**config.mk**
```make
export PLATFORM = ihp-sg13g2
export DESIGN_NAME = addsub_arb_2ch
export DESIGN_NICKNAME = d
export VERILOG_FILES = /design/src/rtl/addsub_arb_2ch.sv
export SDC_FILE = /design/constraint.sdc
export NUM_CORES = 1
export LEC_CHECK = 0
export BUFFER_PORTS_ARGS = -buffer_cell sg13g2_buf_2
export CORE_AREA = 20 20 91 94
export DETAILED_ROUTE_END_ITERATION = 12
export DIE_AREA = 0 0 111 114
export PLACE_DENSITY = 0.82
export SETUP_SLACK_MARGIN = 0.2
export SLEW_MARGIN = 20
export SYNTH_ARGS = -nofsm -noshare
export SYNTH_HDL_FRONTEND = slang
export SYNTH_SLANG_ARGS = --single-unit
export TNS_END_PERCENT = 50
```
**constraint.sdc**
```tcl
create_clock -name clk -period 4.1 [get_ports clk]
set_clock_uncertainty 0.2 [all_clocks]
set_input_delay 0.205 -clock clk [delete_from_list [all_inputs] [get_ports clk]]
set_output_delay 0.205 -clock clk [all_outputs]
set_load 0.005 [all_outputs]
```
**src/rtl/addsub_arb_2ch.sv**
```systemverilog
// addsub_arb_2ch: round-robin arbiter/sequencer sharing one 4-bit add/sub unit between two requesters
//   clk, reset           : rising-edge clock, asynchronous active-high reset
//   reqN_valid/ready     : channel N request handshake (N = 0, 1)
//   reqN_a, reqN_b       : channel N 4-bit operands
//   reqN_sel             : channel N op, 0 = A+B, 1 = A-B
//   res_valid/res_ready  : result handshake
//   res_sum/carry/overflow/id : held result and the channel that issued it
//   op_count             : results accepted by the consumer, wraps

module AddSubCLA_4bit (
    input  logic [3:0] a,
    input  logic [3:0] b,
    input  logic       sel,
    output logic [3:0] sum,
    output logic       carry,
    output logic       overflow
);
    logic [3:0] w_bx, w_g, w_p;
    logic [4:0] w_c;
    assign w_bx = b ^ {4{sel}};
    assign w_g  = a & w_bx;
    assign w_p  = a ^ w_bx;
    assign w_c[0] = sel;
    assign w_c[1] = w_g[0] | (w_p[0] & w_c[0]);
    assign w_c[2] = w_g[1] | (w_p[1] & w_g[0]) | (w_p[1] & w_p[0] & w_c[0]);
    assign w_c[3] = w_g[2] | (w_p[2] & w_g[1]) | (w_p[2] & w_p[1] & w_g[0])
                  | (w_p[2] & w_p[1] & w_p[0] & w_c[0]);
    assign w_c[4] = w_g[3] | (w_p[3] & w_g[2]) | (w_p[3] & w_p[2] & w_g[1])
                  | (w_p[3] & w_p[2] & w_p[1] & w_g[0])
                  | (w_p[3] & w_p[2] & w_p[1] & w_p[0] & w_c[0]);
    assign sum      = w_p ^ w_c[3:0];
    assign carry    = w_c[4];
    assign overflow = w_c[4] ^ w_c[3];
endmodule

module addsub_arb_2ch #(
    parameter bit FIRST_PRI = 1'b0,
    parameter int CNT_W     = 8
) (
    input  logic             clk,
    input  logic             reset,
    input  logic             req0_valid,
    output logic             req0_ready,
    input  logic [3:0]       req0_a,
    input  logic [3:0]       req0_b,
    input  logic             req0_sel,
    input  logic             req1_valid,
    output logic             req1_ready,
    input  logic [3:0]       req1_a,
    input  logic [3:0]       req1_b,
    input  logic             req1_sel,
    output logic             res_valid,
    input  logic             res_ready,
    output logic [3:0]       res_sum,
    output logic             res_carry,
    output logic             res_overflow,
    output logic             res_id,
    output logic [CNT_W-1:0] op_count
);
    typedef enum logic [1:0] {IDLE, EXEC, HOLD} state_t;

    state_t           r_state, w_next;
    logic [3:0]       r_a, r_b, r_res_sum;
    logic             r_sel, r_id, r_last, r_res_valid, r_res_carry, r_res_ovf, r_res_id;
    logic [CNT_W-1:0] r_cnt;
    logic             w_gid, w_gnt;
    logic [3:0]       w_sum;
    logic             w_carry, w_ovf;

    // Contention goes to the channel that did not win last; a lone requester always wins.
    assign w_gid = (req0_valid && req1_valid) ? ~r_last : req1_valid;
    // Gating with reset keeps readies low while reset is held even though IDLE is forced.
    assign w_gnt = (r_state == IDLE) && (req0_valid || req1_valid) && !reset;
    assign req0_ready = w_gnt && !w_gid;
    assign req1_ready = w_gnt && w_gid;

    AddSubCLA_4bit u_alu (
        .a        (r_a),
        .b        (r_b),
        .sel      (r_sel),
        .sum      (w_sum),
        .carry    (w_carry),
        .overflow (w_ovf)
    );

    always_comb begin
        w_next = r_state;
        case (r_state)
            IDLE:    w_next = w_gnt ? EXEC : IDLE;
            EXEC:    w_next = HOLD;
            HOLD:    w_next = (r_res_valid && res_ready) ? IDLE : HOLD;
            default: w_next = IDLE;
        endcase
    end

    always_ff @(posedge clk or posedge reset) begin
        if (reset) begin
            r_state     <= IDLE;
            r_a         <= '0;
            r_b         <= '0;
            r_sel       <= 1'b0;
            r_id        <= 1'b0;
            r_last      <= ~FIRST_PRI;
            r_res_valid <= 1'b0;
            r_res_sum   <= '0;
            r_res_carry <= 1'b0;
            r_res_ovf   <= 1'b0;
            r_res_id    <= 1'b0;
            r_cnt       <= '0;
        end else begin
            r_state <= w_next;
            if (w_gnt) begin
                r_a    <= w_gid ? req1_a : req0_a;
                r_b    <= w_gid ? req1_b : req0_b;
                r_sel  <= w_gid ? req1_sel : req0_sel;
                r_id   <= w_gid;
                r_last <= w_gid;
            end
            if (r_state == EXEC) begin
                r_res_valid <= 1'b1;
                r_res_sum   <= w_sum;
                r_res_carry <= w_carry;
                r_res_ovf   <= w_ovf;
                r_res_id    <= r_id;
            end
            if (r_state == HOLD && r_res_valid && res_ready) begin
                r_res_valid <= 1'b0;
                r_cnt       <= r_cnt + CNT_W'(1);
            end
        end
    end

    assign res_valid    = r_res_valid;
    assign res_sum      = r_res_sum;
    assign res_carry    = r_res_carry;
    assign res_overflow = r_res_ovf;
    assign res_id       = r_res_id;
    assign op_count     = r_cnt;
endmodule

```
==> run metrics, run 1 <==
status=completed; via count=1,106; Final period util=36.8%; clk buf depth=2; I/O Pins=41; Metal4 track demand over resource=0%; worst skew pair latency=0.21 ns; die area=0.0127 sq mm; gr usage total=5.42%; IO Port Bufs=40; Slew HR=90.9%; Metal3 routed WL=2.02 mm; Area Overhead vs Synth=19.9%; WL/cell=22.6 um; min-delay worst type=input port to async pin; critical-path maximum fanout=8; CTS H-tree depth=3; total grt overflow=0; Pwr Density=343 mW/mm^2; flops & latches, synth=29; DRT iter0 DRCs=88; NumNets Final=218; Antenna Violating Nets Remaining=0; CTS tree=done; ANT cells=0; sum of negative setup slack=0 ns; DRT Wirelength=4.44 mm; CP arrival=1.40 ns; clock root cell=buf_4; Critical Path RT=3.99 ns; # resized after CTS=0; first-pass GRT wire length=7.31 mm; placed insts=184; DP HPWL=3.58 mm; fin cells=196; main area contributors after synthesis=dfrbpq_1 (53%), mux2_1 (12%), xnor2_1 (6.5%); Net Count, Synth=163; clock-pin transition on the worst setup and hold timing paths=0.04 ns; gr busiest metal=Metal2; routed wl Metal4=80 um; DRC=0; Seq/Total Area, Yosys=53.1%; initial antenna violation count=0; vias in the first global route=1,158; CTS Hold Bufs=0; most common cell after layout, fill and taps aside=buf_2; CTS Sinks=29; # Taps=0; critical path type=flop to flop; Die Ht=114 um; CP Launch Type=flop; grt Metal2 use=13.7%; Tmin final=1.51 ns; Num CTS Buffers=9; WL Metal2=2.34 mm; largest net degree at the start of global routing=9; Worst-Margin Slew=0.228 ns; Fmax achieved=662 MHz; Yosys warnings=1; postcts setup bufs=0; initial core utilization=55.7%; die width=111 um; unrepaired setup endpoints after global routing=no; post-synthesis cell count=140; length of the first detailed-routing pass in iterations=5; most frequent cells in the layout=buf_2 (40), dfrbpq_1 (29), mux2_1 (18); number of library cell types mapped by synthesis=27; core footprint=0.00480 sq mm; Max-Cap Viols=0; Worst Setup End Kind=flop; Max IR drop VDD=2.44 mV; GPL Wtd Cong=0.524; area share of the largest cell type after synthesis=53.1%; layout cell share with drive strength beyond 1=26.5%; max-fanout violation count=0; Fin. Hold Viols=0; Avg Inst Size Synth=19.1 sq um; Yosys top cell by area=dfrbpq_1; Final Max Tran Viols=0; Pleak=121 nW; # setup viols final=0; Metal3 Use GR=8.69%; Vias/cell=5.64; Cell Area, Synth=0.00268 sq mm; row count=18
==> critical path, cell delays in order, from the launching register on <==
cell      delay (ns)
dfrbpq_1        0.20
buf_1           0.17
nand2b_1        0.13
a22oi_1         0.12
nand4_1         0.14
a21oi_1         0.20
or4_1           0.15
nand3_1         0.08
==> worst paths after layout <==
check | start | end | slack [ns] | depth (start not counted)
max in group asynchronous | reset | r_a[2]$_DFFE_PP0P_ | 3.19 | 4
min reg2reg | res_sum[1]$_DFFE_PP0P_ | res_sum[1]$_DFFE_PP0P_ | 0.09 | 2
max reg2reg | r_b[0]$_DFFE_PP0P_ | res_overflow$_DFFE_PP0P_ | 2.59 | 7
min in group clk | res_ready | op_count[0]$_DFFE_PP0P_ | 0.05 | 4
max | r_b[0]$_DFFE_PP0P_ | res_overflow$_DFFE_PP0P_ | 2.59 | 7
min | reset | res_valid$_DFFE_PP0P_ | 0.04 | 2
==> cell type report <==
class,count,area (sq um)
Clock inverter,3,16.3
Fill cell,229,1590
Timing Repair Buffer,50,435
Sequential cell,29,1420
Multi-Input combinational cell,98,1170
Inverter,7,38.1
Clock buffer,9,131
==> cell usage after synthesis <==
library cell	number
a21o_1	3
nand2b_1	4
nand2b_2	1
nand3_1	4
xor2_1	6
nor3_1	1
nor4_1	1
nand4_1	1
or4_1	1
nor2b_1	5
nor3_2	1
inv_1	7
and2_1	1
or2_1	2
buf_2	3
nor2_1	2
and3_2	1
a22oi_1	1
buf_1	3
nand3b_1	1
o21ai_1	9
xnor2_1	12
mux2_1	18
nand2_1	14
and4_1	1
a21oi_1	8
dfrbpq_1	29
==> metal layers <==
layer   part of all wire, %  vias to the layer above
Metal2                   53                      476
Metal3                   45                       24
Metal5                    0                        -
Metal4                  1.8                        0
Metal1                    -                      606
==> metrics by stage <==
step	util, %	total power, mW	hold WS [ns]	cell area [sq um]	setup WS (ns)
global route	66.9	1.17	0.0435	3210	2.49
floorplan	-	0.859	0.0680	2680	2.80
detailed placement	63.8	0.960	0.0759	3060	2.62
CTS	66.9	1.11	0.0420	3210	2.61
finish	66.9	1.10	0.0428	3210	2.59
global placement	63.8	0.942	0.0693	3060	2.71
==> kinds of logic after synthesis <==
group           Yosys count  share of synthesized area, %
mux                      18                          12.2
compound gates           21                          7.59
xor+xnor                 18                          9.76
buf+inv                  13                          3.25
simple gates             41                          14.1
flops                    29                          53.1
==> report_power, final <==
part           total (mW)  switching, mW  internal (mW)
Combinational       0.352          0.160          0.192
Clock               0.146         0.0642         0.0821
Sequential          0.603         0.0594          0.544
==> registers in the layout, summed over array words and instances (netlist names), 2 cells and up <==
| register | cells |
|---|---|
| op_count | 8 |
| r_a | 4 |
| r_b | 4 |
| res_sum | 4 |
| r_state | 2 |
Note: power is estimated with default switching activity, not from simulation.
==> run 2, diff against run 1 <==
--- a/config.mk
+++ b/config.mk
@@ -5,11 +5,12 @@
 export SDC_FILE = /design/constraint.sdc
 export NUM_CORES = 1
 export LEC_CHECK = 0
+export ABC_AREA = 1
 export BUFFER_PORTS_ARGS = -buffer_cell sg13g2_buf_2
 export CORE_AREA = 20 20 91 94
 export DETAILED_ROUTE_END_ITERATION = 12
 export DIE_AREA = 0 0 111 114
-export PLACE_DENSITY = 0.82
+export PLACE_DENSITY = 0.79
 export SETUP_SLACK_MARGIN = 0.2
 export SLEW_MARGIN = 20
 export SYNTH_ARGS = -nofsm -noshare
==> constraint.sdc (replaced) <==
create_clock -name clk -period 1.5 [get_ports clk]
set_clock_uncertainty 0.2 [all_clocks]
set_input_delay 0.075 -clock clk [delete_from_list [all_inputs] [get_ports clk]]
set_output_delay 0.075 -clock clk [all_outputs]
set_load 0.005 [all_outputs]
==> run metrics, run 2 <==
status=completed; Bufs and invs on worst path=3 (+2); Yosys top cell by area=dfrbpq_1; total grt overflow=0 (unchanged); initial core utilization=52.8% (-3.0 points); initial antenna violation count=0 (unchanged); worst hold slack=0.0127 ns (-0.0301 ns); Max-Cap Viols=0 (unchanged); GPL Wtd Cong=0.531 (+1.4%); largest net degree at the start of global routing=9 (unchanged); Antenna Violating Nets Remaining=0 (unchanged); post-synthesis compound-gate area fraction=8.73% (+1.1 points); die width=111 um (unchanged); Cell Area, Synth=0.00253 sq mm (-5.4%); DRT iter0 DRCs=67 (-24%); Synth Flop Type=dfrbpq_1; Worst Setup End Kind=flop; grt Metal2 use=15.1% (+1.4 points); via count=1,227 (+11%); Seq/Total Area, Yosys=56.1% (+3.0 points); row count=18 (unchanged); most frequent cells in the layout=buf_2 (40), nand2_1 (30), dfrbpq_1 (29); Net Count, Synth=178 (+9.2%); vias in the first global route=1,271 (+9.8%); Avg Inst Size Synth=16.3 sq um (-15%); CP arrival=1.15 ns (-0.25 ns); CTS Sinks=29 (unchanged); Max IR drop VDD=8.26 mV (+240%); die area=0.0127 sq mm (unchanged); critical-path maximum fanout=4 (-4); CTS tree=done; CP Launch Type=flop; # setup viols final=0 (unchanged); DRT Wirelength=4.83 mm (+8.8%); Reg2Reg Launch Point=r_state[1]$_DFF_PP0_; CP top delay family=buffers and inverters; Tmin final=1.25 ns (-0.259 ns); most frequent cells after synthesis=nand2_1 (30), dfrbpq_1 (29), inv_1 (24), nor2_1 (11), xnor2_1 (11); Fin. Hold Viols=0 (unchanged); Metal4 track demand over resource=0% (unchanged); DP HPWL=3.50 mm (-2.1%); Filler cells=216 (-5.7%); clk buf depth=2 (unchanged); Worst-Margin Slew=0.222 ns (-0.00617 ns); core footprint=0.00480 sq mm (unchanged); placed insts=199 (+8.2%); Slew HR=91.2% (+0.25 points); gr busiest metal=Metal2; layout cell share with drive strength beyond 1=27.1% (+0.59 points); unrepaired setup endpoints after global routing=no; Pwr Density=841 mW/mm^2 (+150%); number of library cell types mapped by synthesis=21 (-22%); CTS H-tree depth=3 (unchanged); NumNets Final=258 (+18%); DRC=0 (unchanged); xor-xnor portion of the synthesized cell area=8.02% (-1.7 points); reg2reg setup slack=0.25 ns (-2.34 ns); Metal3 Use GR=8.29% (-0.40 points); first-pass GRT wire length=7.62 mm (+4.3%); fin cells=236 (+20%); ANT cells=0 (unchanged); Num CTS Buffers=9 (unchanged); min-delay worst type=input port to flop; Max stage delay on crit path=0.39 ns (+0.19 ns); Die Ht=114 um (unchanged); IO Port Bufs=40 (unchanged); crit path cell chain=nor3_2, nand2_2, buf_1, dlygate4sd3_1, inv_1; Final period util=83.3% (+47 points); Vias/cell=5.20 (-7.9%); sum of negative setup slack=0 ns (unchanged); Final Max Tran Viols=0 (unchanged); gr usage total=5.60% (+0.18 points); # Taps=0 (unchanged); most common cell in the netlist=nand2_1; WL/cell=20.4 um (-9.6%); Area Overhead vs Synth=36.2%; worst skew pair latency=0.21 ns (about the same); I/O Pins=41 (unchanged); Largest register FFs=8 (unchanged); main area contributors after synthesis=dfrbpq_1 (56%), nand2_1 (8.6%), xnor2_1 (6.3%); critical hold path startpoint=reset; Pleak=112 nW (-7.4%); clock-pin transition on the worst setup and hold timing paths=0.04 ns (about the same); area share of the largest cell type after synthesis=56.1% (+3.0 points); length of the first detailed-routing pass in iterations=4 (-1); Critical Path RT=1.40 ns (-2.59 ns); flops & latches, synth=29 (unchanged); post-synthesis mux area share=0% (-12 points); max-fanout violation count=0 (unchanged); clock root cell=buf_4; simple-gate portion of the synthesized area=20.3% (+6.2 points); post-synthesis cell count=155 (+11%); critical path type=flop to flop; main combinational cell family by area after synthesis=simple AND/OR/NAND/NOR gates; Critical Path Source=r_state[1]$_DFF_PP0_; Critical-path top delay cell=dlygate4sd3_1; Yosys warnings=1 (unchanged); Fmax achieved=800 MHz (+21%); most common cell after layout, fill and taps aside=buf_2
## run 2: cell count changes in the layout (fill, tap and decap cells not counted), moves of 4 or more
cell	change
nor2b_1	-4
nand2_1	+16
nor2_2	+4
dlygate4sd3_1	+20
inv_1	+17
nand2b_1	-4
nor2_1	+9
mux2_1	-18
a22oi_1	+5
## run 2: worst paths after layout
path	end	cells past startpoint
hold reg to reg	op_count[7]$_DFFE_PP0P_	1
setup / recovery	r_state[0]$_DFF_PP0_	5
hold / removal	r_last$_DFFE_PP1P_	5
setup reg to reg	r_state[0]$_DFF_PP0_	5
min in group asynchronous	r_state[0]$_DFF_PP0_	2
max in group asynchronous	op_count[6]$_DFFE_PP0P_	3
## run 2: cells by family (layout without fill, tap and decap cells)
kind of cell	Yosys count	in the layout
flip-flops	29	29
buffers and inverters	28	109
AO/OA/AOI/OAI	22	22
XOR/XNOR	14	14
AND/OR/NAND/NOR	62	62
## run 2: where the power goes
| part | total, mW | switching [mW] | internal [mW] |
|---|---|---|---|
| registers | 1.60 | 0.127 | 1.47 |
| logic | 0.904 | 0.475 | 0.429 |
| clock network | 0.400 | 0.176 | 0.225 |
| total | 2.90 | 0.778 | 2.13 |
## run 2: worst min-delay path, delay by kind of cell
family                 cells  cell delay [ns]
AOI/OAI and AO/OA          1             0.07
buffers and inverters      2             0.15
and+or+nand+nor            2             0.10
## run 2: area by class of cell
| type | instances | area, sq um | share of cell area (%) |
|---|---|---|---|
| Timing Repair Buffer | 71 | 784 | 22.7 |
| Inverter | 26 | 149 | 4.31 |
| Clock buffer | 9 | 131 | 3.79 |
| Multi-Input combinational cell | 98 | 951 | 27.5 |
| Sequential cell | 29 | 1420 | 41.2 |
| Clock inverter | 3 | 16.3 | 0.473 |
## run 2: stage by stage
step / setup slack, ns / util, % / instance area, sq um / total power [mW]
3_5_place_dp: 0.212 / 60.7 / 2920 / 2.46
2_1_floorplan: 0.423 / - / 2530 / 2.18
5_1_grt: 0.198 / 71.9 / 3450 / 3.08
4_1_cts: 0.218 / 71.4 / 3430 / 2.91
6_report: 0.250 / 71.9 / 3450 / 2.90
3_3_place_gp: 0.311 / 60.7 / 2920 / 2.42
## run 2: timing repair
action / CTS / global route
endpoints found under the setup margin: 1 / 5
gates cloned: 0 / 0
pin swaps: 1 / 1
setup buffers: 2 / 2
endpoints found under the hold margin: 15 / 0
hold buffers: 21 / 0
resized for setup: 2 / 3
## run 2: per-layer routing
layer	vias up	wire length (um)
Metal1	671	-
Metal2	537	2710
Metal3	19	2040
Metal4	0	80
Metal5	-	0
==> run 3, diff against run 2 <==
--- a/config.mk
+++ b/config.mk
@@ -5,12 +5,12 @@
 export SDC_FILE = /design/constraint.sdc
 export NUM_CORES = 1
 export LEC_CHECK = 0
-export ABC_AREA = 1
+export ABC_AREA = 0
 export BUFFER_PORTS_ARGS = -buffer_cell sg13g2_buf_2
-export CORE_AREA = 20 20 91 94
+export CORE_AREA = 20 20 93 96
 export DETAILED_ROUTE_END_ITERATION = 12
-export DIE_AREA = 0 0 111 114
-export PLACE_DENSITY = 0.79
+export DIE_AREA = 0 0 113 116
+export PLACE_DENSITY = 0.78
 export SETUP_SLACK_MARGIN = 0.2
 export SLEW_MARGIN = 20
 export SYNTH_ARGS = -nofsm -noshare
==> constraint.sdc (replaced) <==
create_clock -name clk -period 1.2 [get_ports clk]
set_clock_uncertainty 0.2 [all_clocks]
set_input_delay 0.06 -clock clk [delete_from_list [all_inputs] [get_ports clk]]
set_output_delay 0.06 -clock clk [all_outputs]
set_load 0.005 [all_outputs]
==> run metrics, run 3 (synthesis gave the netlist of run 1 again) <==
Tmin final=1.27 ns (+0.0195 ns); CTS H-tree depth=3 (unchanged); Pwr Total=4.23 mW (+46%); layout cell share with drive strength beyond 1=35.4% (+8.2 points); Slew HR=91.1% (about the same); # Taps=0 (unchanged); Critical Path RT=1.09 ns (-0.31 ns); length of the first detailed-routing pass in iterations=4 (unchanged); design area=0.00395 sq mm (+14%); gr busiest metal=Metal2; Die Ht=116 um (+1.8%); most common cell after layout, fill and taps aside=buf_2; fin cells=246 (+4.2%); clock power share=11.9% (-1.9 points); CTS tree=done; Metal3 Use GR=8.84% (+0.55 points); placed insts=195 (-2.0%); Worst R2R Path Depth=6 (+1); final worst slack=-0.0697 ns (-0.319 ns); Fin. Hold Viols=1 (+1); Final Max Tran Viols=0 (unchanged); DP HPWL=3.91 mm (+12%); Switching Share=26.9% (+0.11 points); DP Worst Slack=-0.0822 ns (-0.294 ns); Worst Setup End Kind=flop; register share of total power=49.3% (-5.8 points); reg2reg setup slack=-0.07 ns (-0.32 ns); # setup viols final=6 (+6); Largest register FFs=8 (unchanged); Antenna Violating Nets Remaining=0 (unchanged); largest net degree at the start of global routing=9 (unchanged); Final period util=106% (+22 points); clock root cell=buf_4; WL/cell=22.7 um (+11%); internal power=3.10 mW (+46%); clk buf depth=2 (unchanged); gr usage total=5.93% (+0.33 points); most frequent cells in the layout=buf_2 (52), dfrbpq_1 (24), buf_1 (23); Pwr Density=1070 mW/mm^2 (+27%); ANT cells=0 (unchanged); core footprint=0.00521 sq mm (+8.4%); NumNets Final=268 (+3.9%); Bufs and invs on worst path=0 (-3); Area Overhead vs Synth=47.6%; die area=0.0131 sq mm (+3.6%); Metal4 track demand over resource=0% (unchanged); grt Metal2 use=15.6% (+0.48 points); switching pwr=1.14 mW (+46%); CTS Sinks=29 (unchanged); I/O Pins=41 (unchanged); initial core utilization=51.4% (-1.3 points); placed inst area=0.00321 sq mm (+10%); die width=113 um (+1.8%); CP top delay family=simple AND/OR/NAND/NOR gates; total grt overflow=0 (unchanged); Vias/cell=5.41 (+4.1%); Hold Path Cell Cnt=5 (unchanged); Comb power frac=38.8% (+7.7 points); Max IR drop VDD=16.4 mV (+98%); crit path cell chain=nand2b_1, a22oi_1, nand4_1, a21oi_2, or4_1, nand3_1; row count=19 (+1); min-delay worst type=input port to flop; Critical-path top delay cell=dfrbpq_2; via count=1,332 (+8.6%); Worst-Margin Slew=0.224 ns (+0.00215 ns); Max stage delay on crit path=0.22 ns (-0.17 ns); worst skew pair latency=0.21 ns (about the same); worst hold slack=-0.0314 ns (-0.0441 ns); initial antenna violation count=0 (unchanged); IO Port Bufs=40 (unchanged); max-fanout violation count=0 (unchanged); Num CTS Buffers=9 (unchanged); first-pass GRT wire length=8.44 mm (+11%); Fmax achieved=788 MHz (-1.5%); status=complete, but fails checks; critical path type=flop to flop; clock-pin transition on the worst setup and hold timing paths=0.04 ns (about the same); Max-Cap Viols=0 (unchanged); vias in the first global route=1,325 (+4.2%); DRT iter0 DRCs=57 (-15%); violated checks=hold timing, setup timing; GPL Wtd Cong=0.535 (+0.68%); Pleak=115 nW (+3.1%); Levels on crit path=6 (+1); critical-path maximum fanout=7 (+3); DRC=0 (unchanged); CP arrival=1.16 ns (about the same); fin util=75.9% (+4.0 points); unrepaired setup endpoints after global routing=yes; DRT Wirelength=5.59 mm (+16%); sum of negative setup slack=-0.264 ns (-0.264 ns); CP Launch Type=flop
## run 3: changes by cell type in the layout (fill, tap and decap cells not counted), sizes merged, moves of 5 or more
cell / before / now
mux2: 0 / 18
buf: 59 / 89
a22oi: 6 / 1
nand2: 33 / 14
nand2b: 0 / 5
nor2: 15 / 2
inv: 29 / 10
## run 3: final timing paths
path | from | to
min in group asynchronous | reset | r_state[0]$_DFF_PP0_
hold reg to reg | op_count[7]$_DFFE_PP0P_ | op_count[7]$_DFFE_PP0P_
hold / removal | reset | r_state[0]$_DFF_PP0_
setup reg to reg | r_b[0]$_DFFE_PP0P_ | res_overflow$_DFFE_PP0P_
setup / recovery | r_b[0]$_DFFE_PP0P_ | res_overflow$_DFFE_PP0P_
max in group asynchronous | reset | res_valid$_DFFE_PP0P_
## run 3: tightest hold or removal path, stage by stage
cell	delay, ns
buf_2	0.06
nor3_2	0.03
o21ai_1	0.06
inv_2	0.04
buf_2	0.09
## run 3: power by group through the flow
stage	Combinational [mW]	Sequential, mW	Clock (mW)
floorplan	1.02	2.02	0
global placement	1.30	2.05	0
detailed placement	1.37	2.08	0
CTS	1.56	2.08	0.513
global route	1.78	2.12	0.554
finish	1.64	2.09	0.504
## run 3: cell type report
type | count | area [sq um]
flip-flops and latches | 29 | 1430
clock buffers | 9 | 131
inverters | 7 | 39.9
clock inverters | 3 | 16.3
multi-input cells | 98 | 1230
fillers | 209 | 1260
repair buffers | 100 | 1100
## run 3: metal layers
layer	vias up	wire length, um
Metal5	-	0
Metal4	0	123
Metal3	29	2330
Metal2	593	3140
Metal1	710	-
## run 3: timing repair
item                                   4_1_cts  5_1_grt
hold buffers                                19        1
setup buffers                               10        9
endpoints found under the hold margin       17        4
pin swaps                                   16        9
setup endpoints to repair                   26       27
resized for setup                           20        9
